### src/rtl/adjust_bitwidth_pkg.sv
// adjust_bitwidth_pkg: shared types and helpers for the streaming complex bitwidth adjuster
package adjust_bitwidth_pkg;
  typedef logic signed [31:0] part_t;
  typedef struct packed { part_t im; part_t re; } cplx_t;
  typedef struct packed { logic ovf; part_t val; } clip_t;
  function automatic int max_sel(input int iw, input int ow);
    return iw > ow ? iw - ow : 0;
  endfunction
  function automatic clip_t clip(input part_t v, input int ow);
    part_t hi, lo;
    clip_t r;
    hi = (part_t'(1) <<< (ow - 1)) - part_t'(1);
    lo = -hi - part_t'(1);
    r.ovf = (v > hi) || (v < lo);
    r.val = v > hi ? hi : v < lo ? lo : v;
    return r;
  endfunction
endpackage

### src/rtl/adjust_bitwidth_stream_cplx_part_scale.sv
// cplx_part_scale: per-part round/shift (stage 1) and clip/wrap (stage 2) datapath.
// Rounding is enabled by defining ADJUST_BITWIDTH_STREAM_ROUND_EN.
module cplx_part_scale
  import adjust_bitwidth_pkg::*;
#(
  parameter int IW     = 10,
  parameter int OW     = 8,
  parameter int SEL_W  = 4,
  parameter int SAT_EN = 1
) (
  input  logic                 clk_i,
  input  logic                 rst_i,
  input  logic                 en_i,
  input  logic [SEL_W-1:0]     sel_i,
  input  logic signed [IW-1:0] x_i,
  output logic signed [OW-1:0] y_o,
  output logic                 ovf_o
);
  logic signed [IW:0] ext, rnd, s1_d, s1_q;
  logic signed [OW-1:0] y_d, y_q;
  part_t s1x;
  clip_t c;
  logic unused_hi;
  always_comb begin
    ext = {x_i[IW-1], x_i};
`ifdef ADJUST_BITWIDTH_STREAM_ROUND_EN
    rnd = (sel_i == '0) ? '0 : (IW+1)'(33'd1 << (sel_i - 1'b1));
`else
    rnd = '0;
`endif
    s1_d = en_i ? (ext + rnd) >>> sel_i : s1_q;
    s1x = part_t'(s1_q);
    c = clip(s1x, OW);
    ovf_o = c.ovf;
    // wrap keeps the sign of the shifted value and its low OW-1 bits
    y_d = en_i ? ((SAT_EN != 0) ? OW'(c.val) : {s1x[31], s1x[OW-2:0]}) : y_q;
    unused_hi = ^c.val[31:OW];
  end
  always_ff @(posedge clk_i or posedge rst_i)
    if (rst_i) begin
      s1_q <= '0;
      y_q  <= '0;
    end else begin
      s1_q <= s1_d;
      y_q  <= y_d;
    end
  assign y_o = y_q;
endmodule

### src/rtl/adjust_bitwidth_stream.sv
// adjust_bitwidth_stream: 2-stage streaming complex shift/narrow with saturation reporting.
// Optional round-half-up via ADJUST_BITWIDTH_STREAM_ROUND_EN.
module adjust_bitwidth_stream
  import adjust_bitwidth_pkg::*;
#(
  parameter int IW     = 10,
  parameter int OW     = 8,
  parameter int SEL_W  = 4,
  parameter int SAT_EN = 1,
  parameter int CNT_W  = 16
) (
  input  logic              clk_i,
  input  logic              rst_i,
  input  logic [SEL_W-1:0]  sel_i,
  input  logic [2*IW-1:0]   data_i,
  input  logic              valid_i,
  input  logic              sop_i,
  input  logic              eop_i,
  output logic              ready_o,
  output logic [2*OW-1:0]   data_o,
  output logic              valid_o,
  output logic              sop_o,
  output logic              eop_o,
  input  logic              ready_i,
  output logic              sat_o,
  output logic              frame_sat_o,
  output logic [CNT_W-1:0]  sat_cnt_o,
  input  logic              clr_i
);
  localparam int MAXS = max_sel(IW, OW);
  logic en, acc, xfer, ovf_re, ovf_im;
  logic [SEL_W-1:0] sel_d, sel_q;
  logic v1_d, v1_q, sop1_d, sop1_q, eop1_d, eop1_q;
  logic valid_d, valid_q, sop_d, sop_q, eop_d, eop_q, sat_d, sat_q, sticky_d, sticky_q;
  logic [CNT_W-1:0] cnt_d, cnt_q;
  logic signed [OW-1:0] y_re, y_im;
  always_comb begin
    en = !valid_q | ready_i;
    acc = valid_i & en;
    xfer = valid_q & ready_i;
    // the sop beat itself already uses the freshly latched shift
    sel_d = (acc & sop_i) ? ((int'(sel_i) > MAXS) ? SEL_W'(MAXS) : sel_i) : sel_q;
    v1_d = en ? valid_i : v1_q;
    sop1_d = en ? valid_i & sop_i : sop1_q;
    eop1_d = en ? valid_i & eop_i : eop1_q;
    valid_d = en ? v1_q : valid_q;
    sop_d = en ? sop1_q : sop_q;
    eop_d = en ? eop1_q : eop_q;
    sat_d = en ? v1_q & (ovf_re | ovf_im) : sat_q;
    sticky_d = xfer ? !eop_q & (sticky_q | sat_q) : sticky_q;
    cnt_d = clr_i ? '0 : (xfer & sat_q & ~&cnt_q) ? cnt_q + 1'b1 : cnt_q;
  end
  always_ff @(posedge clk_i or posedge rst_i)
    if (rst_i) begin
      sel_q    <= '0;
      v1_q     <= 1'b0;
      sop1_q   <= 1'b0;
      eop1_q   <= 1'b0;
      valid_q  <= 1'b0;
      sop_q    <= 1'b0;
      eop_q    <= 1'b0;
      sat_q    <= 1'b0;
      sticky_q <= 1'b0;
      cnt_q    <= '0;
    end else begin
      sel_q    <= sel_d;
      v1_q     <= v1_d;
      sop1_q   <= sop1_d;
      eop1_q   <= eop1_d;
      valid_q  <= valid_d;
      sop_q    <= sop_d;
      eop_q    <= eop_d;
      sat_q    <= sat_d;
      sticky_q <= sticky_d;
      cnt_q    <= cnt_d;
    end
  cplx_part_scale #(.IW(IW), .OW(OW), .SEL_W(SEL_W), .SAT_EN(SAT_EN)) u_re (
    .clk_i(clk_i), .rst_i(rst_i), .en_i(en), .sel_i(sel_d),
    .x_i(data_i[IW-1:0]), .y_o(y_re), .ovf_o(ovf_re)
  );
  cplx_part_scale #(.IW(IW), .OW(OW), .SEL_W(SEL_W), .SAT_EN(SAT_EN)) u_im (
    .clk_i(clk_i), .rst_i(rst_i), .en_i(en), .sel_i(sel_d),
    .x_i(data_i[2*IW-1:IW]), .y_o(y_im), .ovf_o(ovf_im)
  );
  assign ready_o = en;
  assign data_o = {y_im, y_re};
  assign valid_o = valid_q;
  assign sop_o = sop_q;
  assign eop_o = eop_q;
  assign sat_o = sat_q;
  assign frame_sat_o = valid_q & eop_q & (sticky_q | sat_q);
  assign sat_cnt_o = cnt_q;
endmodule

### config.mk
export PLATFORM = ihp-sg13g2
export DESIGN_NAME = adjust_bitwidth_stream
export DESIGN_NICKNAME = d
export VERILOG_FILES = /design/src/rtl/adjust_bitwidth_pkg.sv /design/src/rtl/adjust_bitwidth_stream_cplx_part_scale.sv /design/src/rtl/adjust_bitwidth_stream.sv
export SDC_FILE = /design/constraint.sdc
export NUM_CORES = 1
export LEC_CHECK = 0
export BUFFER_PORTS_ARGS = -buffer_cell sg13g2_buf_2
export CAP_MARGIN = 15
export CORE_ASPECT_RATIO = 1.2
export CORE_MARGIN = 20
export CORE_UTILIZATION = 55
export CTS_CLUSTER_DIAMETER = 100
export CTS_CLUSTER_SIZE = 5
export DETAILED_ROUTE_END_ITERATION = 10
export PLACE_DENSITY = 0.78
export SYNTH_ARGS = -nofsm -noshare
export SYNTH_HDL_FRONTEND = slang
export SYNTH_HIERARCHICAL = 1
export SYNTH_SLANG_ARGS = --single-unit
### constraint.sdc
create_clock -name clk_i -period 6.1 [get_ports clk_i]
set_input_delay 0.305 -clock clk_i [delete_from_list [all_inputs] [get_ports clk_i]]
set_output_delay 0.305 -clock clk_i [all_outputs]
set_load 0.02 [all_outputs]
==> results of run 1 <==
through the flow:
stage | total power (W) | hold slack (ns) | std cells | worst slack, ns | utilization [%]
after floorplan | 0.000800 | 0.273 | 378 | 3.99 | -
after global placement | 0.000851 | 0.279 | 455 | 3.96 | 61.2
after detailed placement | 0.000856 | 0.283 | 455 | 3.86 | 61.2
after CTS | 0.00117 | 0.137 | 472 | 3.96 | 64.6
after global routing | 0.00120 | 0.133 | 472 | 3.82 | 64.6
final | 0.00116 | 0.144 | 472 | 3.97 | 64.6
sequential cells by signal, indices dropped and copies added (netlist names):
signal     cells
sat_cnt_o     16
sop1_q         1
v1_q           1
valid_o        1
u_im/s1_q     10
sel_q          4
eop_o          1
sat_o          1
u_im/y_o       8
sop_o          1
sticky_q       1
u_re/y_o       8
u_re/s1_q     10
eop1_q         1
cell type report:
cell class,count,share of cell area (%)
Clock buffer,17,5.14
Inverter,28,2.05
Multi-Input combinational cell,265,40.8
Sequential cell,64,41.1
Timing Repair Buffer,98,10.9
worst max-delay path by stage:
stage | cells past startpoint | to | from
finish | 10 | u_im/s1_q[0] | valid_o
global route | 10 | u_im/s1_q[3] | valid_o
CTS | 10 | u_im/s1_q[0] | valid_o
detailed placement | 11 | u_im/s1_q[0] | ready_i
global placement | 11 | u_im/s1_q[0] | ready_i
floorplan | 10 | u_im/s1_q[0] | valid_o
placed cells by master (no fill, tap or decap), drive strengths merged, types with 2 or more instances in the layout:
master  Yosys  routed
nor3       11      11
or4         3       3
nand4       7       7
nand2      27      27
a221oi      5       5
dfrbpq     64      64
nand3      15      15
and3        2       2
nand3b      2       2
buf        21     115
nor4        6       6
a21oi      21      21
and2        4       4
nand2b     10      10
a21o        3       3
o21ai      46      46
mux2       35      35
nor2       30      30
or3         2       2
inv        28      28
a22oi      12      12
nor2b      11      11
mux4       10      10
or2         2       2
power by group through the flow:
stage	clock network (W)	logic, W	registers, W
after CTS	0.000314	0.000181	0.000671
after floorplan	0	0.000111	0.000689
after detailed placement	0	0.000180	0.000676
after global routing	0.000331	0.000197	0.000676
final	0.000308	0.000179	0.000671
after global placement	0	0.000176	0.000674
logic make-up (layout without fill, tap and decap cells):
| kind of cell | count (synthesis) | count (layout) | synth area share (%) |
|---|---|---|---|
| mux | 45 | 45 | 15.2 |
| buf+inv | 49 | 143 | 7.33 |
| flops | 64 | 64 | 46.5 |
| simple gates | 133 | 133 | 18.1 |
| compound gates | 87 | 87 | 12.8 |
Yosys cell counts (6+ instances only):
cell type | number | area share (%)
mux4_1 | 10 | 5.7
nor3_1 | 11 | 1.5
o21ai_1 | 46 | 6.2
nand2b_1 | 8 | 1.1
a22oi_1 | 12 | 1.9
nand4_1 | 7 | 1.1
nor2_1 | 28 | 3.0
a21oi_1 | 19 | 2.6
nor2b_1 | 11 | 1.5
nand2_1 | 27 | 2.9
mux2_2 | 6 | 1.8
nand3_1 | 15 | 2.0
inv_1 | 26 | 2.1
mux2_1 | 29 | 7.8
dfrbpq_1 | 64 | 47
buf_1 | 15 | 1.6
metal layers:
layer   GRT usage, %  wire length (µm)  up-vias
Metal1             -                 -     1601
Metal2          19.4              6390     1391
Metal3          11.0              5160       63
Metal4             0               337        0
Metal5             0                 0        -
==> flow_metrics.tcl, run 1 <==
set metrics [dict create \
    clkPwrFrac_pct 26.6 \
    period_needed_ns 2.13 \
    post_drt_wl_per_cell_um 25.2 \
    grt_pass1_vias 3040 \
    clock_sinks 64 \
    crit_chain "nor2b_1 > inv_1 > and3_1 > a21oi_1 > buf_1 > buf_1 > mux2_2 > mux4_1 > nand2b_2 > a22oi_1" \
    crit_path_frequent_cell "buf_1" \
    dpl_cell_area_um2 7230 \
    ant_nets 0 \
    vias_per_cell 6.47 \
    start_kind "flip-flop" \
    leakagePower_nw 309 \
    tightest_slew_ns 0.342 \
    crit_slowest_cell "nor2b_1" \
    critPathRequiredTime_ns 6.30 \
    ff2ff_setup_slack_ns 3.97 \
    cp_max_fo 8 \
    gp_congestion 0.567 \
    end_kind "flip-flop" \
    path_delay_family "buffers and inverters" \
    cts_hold_buf 0 \
    setup_tns_ns 0 \
    power.density_nw_per_um2 152 \
    start_util_pct 57.0 \
    max_freq_ghz 0.469 \
    hold_class "in -> reg" \
    rows 31 \
    coreArea_um2 11800 \
    slew-limit-headroom_pct 86.4 \
    die-area_um2 22700 \
    worstPathArrival_ns 2.34 \
    r2r-end "u_im/s1_q[0]" \
    drv_fanout 1 \
    multi_input_area_um2 3110 \
    intPower_w 0.000923 \
    skew_ns 0.00220 \
    syn_area_per_cell_um2 17.8 \
    drv_slew 0 \
    io_pins 69 \
    combPwrFrac_pct 15.5 \
    track_usage_pct 7.34 \
    netSwitchingPower_w 0.000235 \
    synth.distinct_cells 33 \
    cts_made_buffers 17 \
    antenna_found_initial 0 \
    numPortBuffers 68 \
    final_cell_area_um2 7630 \
    violations "max-fanout violations" \
    grt_start_max_net_pins 17 \
    nets 505 \
    min_from "ready_i" \
    chipWidth_um 141 \
    syn_to_final_growth_pct 13.2 \
    cts_setup_buffers 0 \
    cts-root-buf "buf_4" \
    drc 0 \
    clk_latency_ns 0.33 \
    grt_overflow_total 0 \
    cts_resized 0 \
    yosysSeqAreaShare_pct 46.5 \
    worstHoldEndpoint "sticky_q" \
    first_pass_iters 4 \
    num_vias 3055 \
    critPathMaxStageDelay_ns 0.30 \
    hold_depth 2 \
    ir_drop_uv 1090 \
    post-dp-hpwl_mm 9.25 \
    crit_buf_inv 3 \
    grt_pass1_wl_mm 18.9 \
    rsz0062_at_grt "false" \
    power.share.switching_pct 20.3 \
    ys_seq_elements 64 \
    h-tree-depth 4 \
    synthesis.nets 409 \
    status "complete, but fails checks" \
    postRouteWirelength_mm 11.9 \
    r2r_cells 10 \
    fillers 588 \
    finalCritPeriodShare_pct 35.0 \
    die_h_um 161 \
    yosys_warnings 5 \
    ys.flop_type "dfrbpq_1" \
    setup_viol 0 \
    reg2reg_from "valid_o" \
    drt_iter0_drc 210 \
    crit_type "reg -> reg" \
    seq_power_share_pct 57.9 \
    clk_pin_slew_ns 0.03 \
    maxCapViolations 0 \
    synth_area_um2 6740 \
    cts_tree "done" \
    register_area_um2 3140 \
    synth_cells 378 \
    nWellTaps 0 \
    layout-drive-gt1-share_pct 21.6 \
    cts_buffer_depth 2 \
    diodes 0 \
    finalHoldViolCount 0 \
]
No activity file was read; power rests on OpenSTA's default activity.
==> run 2: changes to the inputs <==
- clock period: 6.1 -> 2.15 ns (I/O delays scaled with it)
==> flow_metrics.tcl, run 2 (synthesized netlist as in run 1, its figures left out) <==
set metrics [dict create \
    finalHoldViolCount 0 \
    clk_latency_ns 0.33 \
    power.density_nw_per_um2 425 \
    end_kind "flip-flop" \
    crit_type "reg -> reg" \
    clkPwrFrac_pct 26.3 \
    drt_iter0_drc 268 \
    grt_pass1_vias 3054 \
    coreArea_um2 11800 \
    final_cell_mix "70 x buf_2, 64 x dfrbpq_1, 46 x o21ai_1" \
    first_pass_iters 4 \
    crit_slowest_cell "a21oi_1" \
    drv_fanout 1 \
    critPathMaxStageDelay_ns 0.24 \
    cts_buffer_depth 2 \
    cts_made_buffers 17 \
    start_kind "flip-flop" \
    diodes 0 \
    max_freq_ghz 0.548 \
    ff2ff_setup_slack_ns 0.32 \
    maxCapViolations 0 \
    chipWidth_um 141 \
    violations "max-fanout violations" \
    leakagePower_nw 307 \
    drv_slew 0 \
    die-area_um2 22700 \
    fillers 574 \
    cp_max_fo 7 \
    ant_nets 0 \
    mostFrequentLayoutCell "buf_2" \
    r2r_cells 11 \
    grt_start_max_net_pins 17 \
    numPortBuffers 68 \
    finalCritPeriodShare_pct 84.9 \
    vias_per_cell 6.29 \
    start_util_pct 57.0 \
    grt_pass1_wl_mm 19.0 \
    dp.cells 459 \
    largest_reg_flops 16 \
    grt_overflow_total 0 \
    post-dp-hpwl_mm 9.38 \
    ir_drop_uv 4040 \
    pre_cts_ws_ns 0.350 \
    cts_tree "done" \
    r2r-end "u_re/s1_q[1]" \
    cts-root-buf "buf_4" \
    period_needed_ns 1.83 \
    status "complete, but fails checks" \
    rsz0062_at_grt "false" \
    combPwrFrac_pct 15.8 \
    skew_ns 0.00216 \
    slew-limit-headroom_pct 86.8 \
    clock_sinks 64 \
    crit_chain "nor2b_1 > inv_1 > and3_1 > nor2_1 > a21oi_1 > buf_2 > buf_1 > mux4_1 > mux2_1 > nand2b_1 > a22oi_1" \
    dpl_cell_area_um2 7270 \
    setup_viol 0 \
    num_vias 3027 \
    power.share.switching_pct 20.1 \
    rows 31 \
    netSwitchingPower_w 0.000660 \
    antenna_found_initial 0 \
    startpoint "valid_o" \
    io_pins 69 \
    nets 514 \
    final_cell_area_um2 7740 \
    postRouteWirelength_mm 11.7 \
    intPower_w 0.00263 \
    layout-drive-gt1-share_pct 21.6 \
    cts_setup_buffers 0 \
    track_usage_pct 7.38 \
    layout_setup_ws_ns 0.325 \
    syn_to_final_growth_pct 14.9 \
    seq_power_share_pct 58.0 \
    gp_congestion 0.560 \
    hold_depth 3 \
    reg2reg_from "valid_o" \
    hold_class "in -> reg" \
    setup_tns_ns 0 \
    post_drt_wl_per_cell_um 24.4 \
    crit_end "u_re/s1_q[1]" \
    final_cells 481 \
    die_h_um 161 \
    critPathRequiredTime_ns 2.35 \
    tightest_slew_ns 0.331 \
    drc 0 \
    nWellTaps 0 \
    worstPathArrival_ns 2.03 \
    h-tree-depth 4 \
    clk_pin_slew_ns 0.03 \
]
==> run 2: cell types whose count changed in the layout (fill, tap and decap cells not counted) <==
cell / change
buf_2: +2
buf_1: +2
dlygate4sd3_1: +5
==> run 2: stage by stage <==
step                      utilization (%)  hold WS (ns)  power, W
after global routing                 65.5       0.00371   0.00342
after global placement               61.5         0.275   0.00242
final                                65.5        0.0188   0.00329
after floorplan                         -         0.176   0.00227
after detailed placement             61.5         0.280   0.00244
after CTS                            65.5       0.00389   0.00331
==> run 2: worst min-delay path by stage <==
stage,from,to,slack (ns)
2_1_floorplan,ready_i,sticky_q,0.18
3_3_place_gp,ready_i,sticky_q,0.28
3_5_place_dp,u_re/y_o[4],u_re/y_o[4],0.28
4_1_cts,data_i[19],u_im/s1_q[9],0.004
5_1_grt,data_i[19],u_im/s1_q[9],0.004
6_report,data_i[9],u_re/s1_q[9],0.02
==> run 2: metal layers <==
| metal | GRT usage [%] | wire length [µm] | vias to the layer above |
|---|---|---|---|
| Metal3 | 11.0 | 5050 | 49 |
| Metal2 | 19.5 | 6390 | 1358 |
| Metal5 | 0 | 0 | - |
| Metal1 | - | - | 1620 |
| Metal4 | 0 | 297 | 0 |
==> run 2: what timing repair did <==
| action | CTS | global route |
|---|---|---|
| endpoints found under the hold margin | 4 | 0 |
| hold buffers | 5 | 0 |
| gates resized for setup | 0 | 0 |
==> run 2: layout make-up <==
| class | instances | area, µm² | share of cell area (%) |
|---|---|---|---|
| clock buffers | 17 | 392 | 5.06 |
| repair buffers | 107 | 949 | 12.3 |
| inverters | 28 | 156 | 2.02 |
| multi-input cells | 265 | 3110 | 40.2 |
| flip-flops and latches | 64 | 3140 | 40.5 |
==> run 2: power groups by stage <==
stage	registers [W]	logic, W	clock network [W]
finish	0.00190	0.000518	0.000863
global route	0.00192	0.000571	0.000932
CTS	0.00191	0.000524	0.000883
detailed placement	0.00192	0.000515	0
global placement	0.00192	0.000502	0
floorplan	0.00196	0.000314	0
==> run 2: worst max-delay path, delay by kind of cell, from the launching register on <==
family | cells | cell delay, ns
simple gates | 4 | 0.43
buf+inv | 3 | 0.47
compound gates | 2 | 0.29
flops | 1 | 0.21
mux | 2 | 0.31
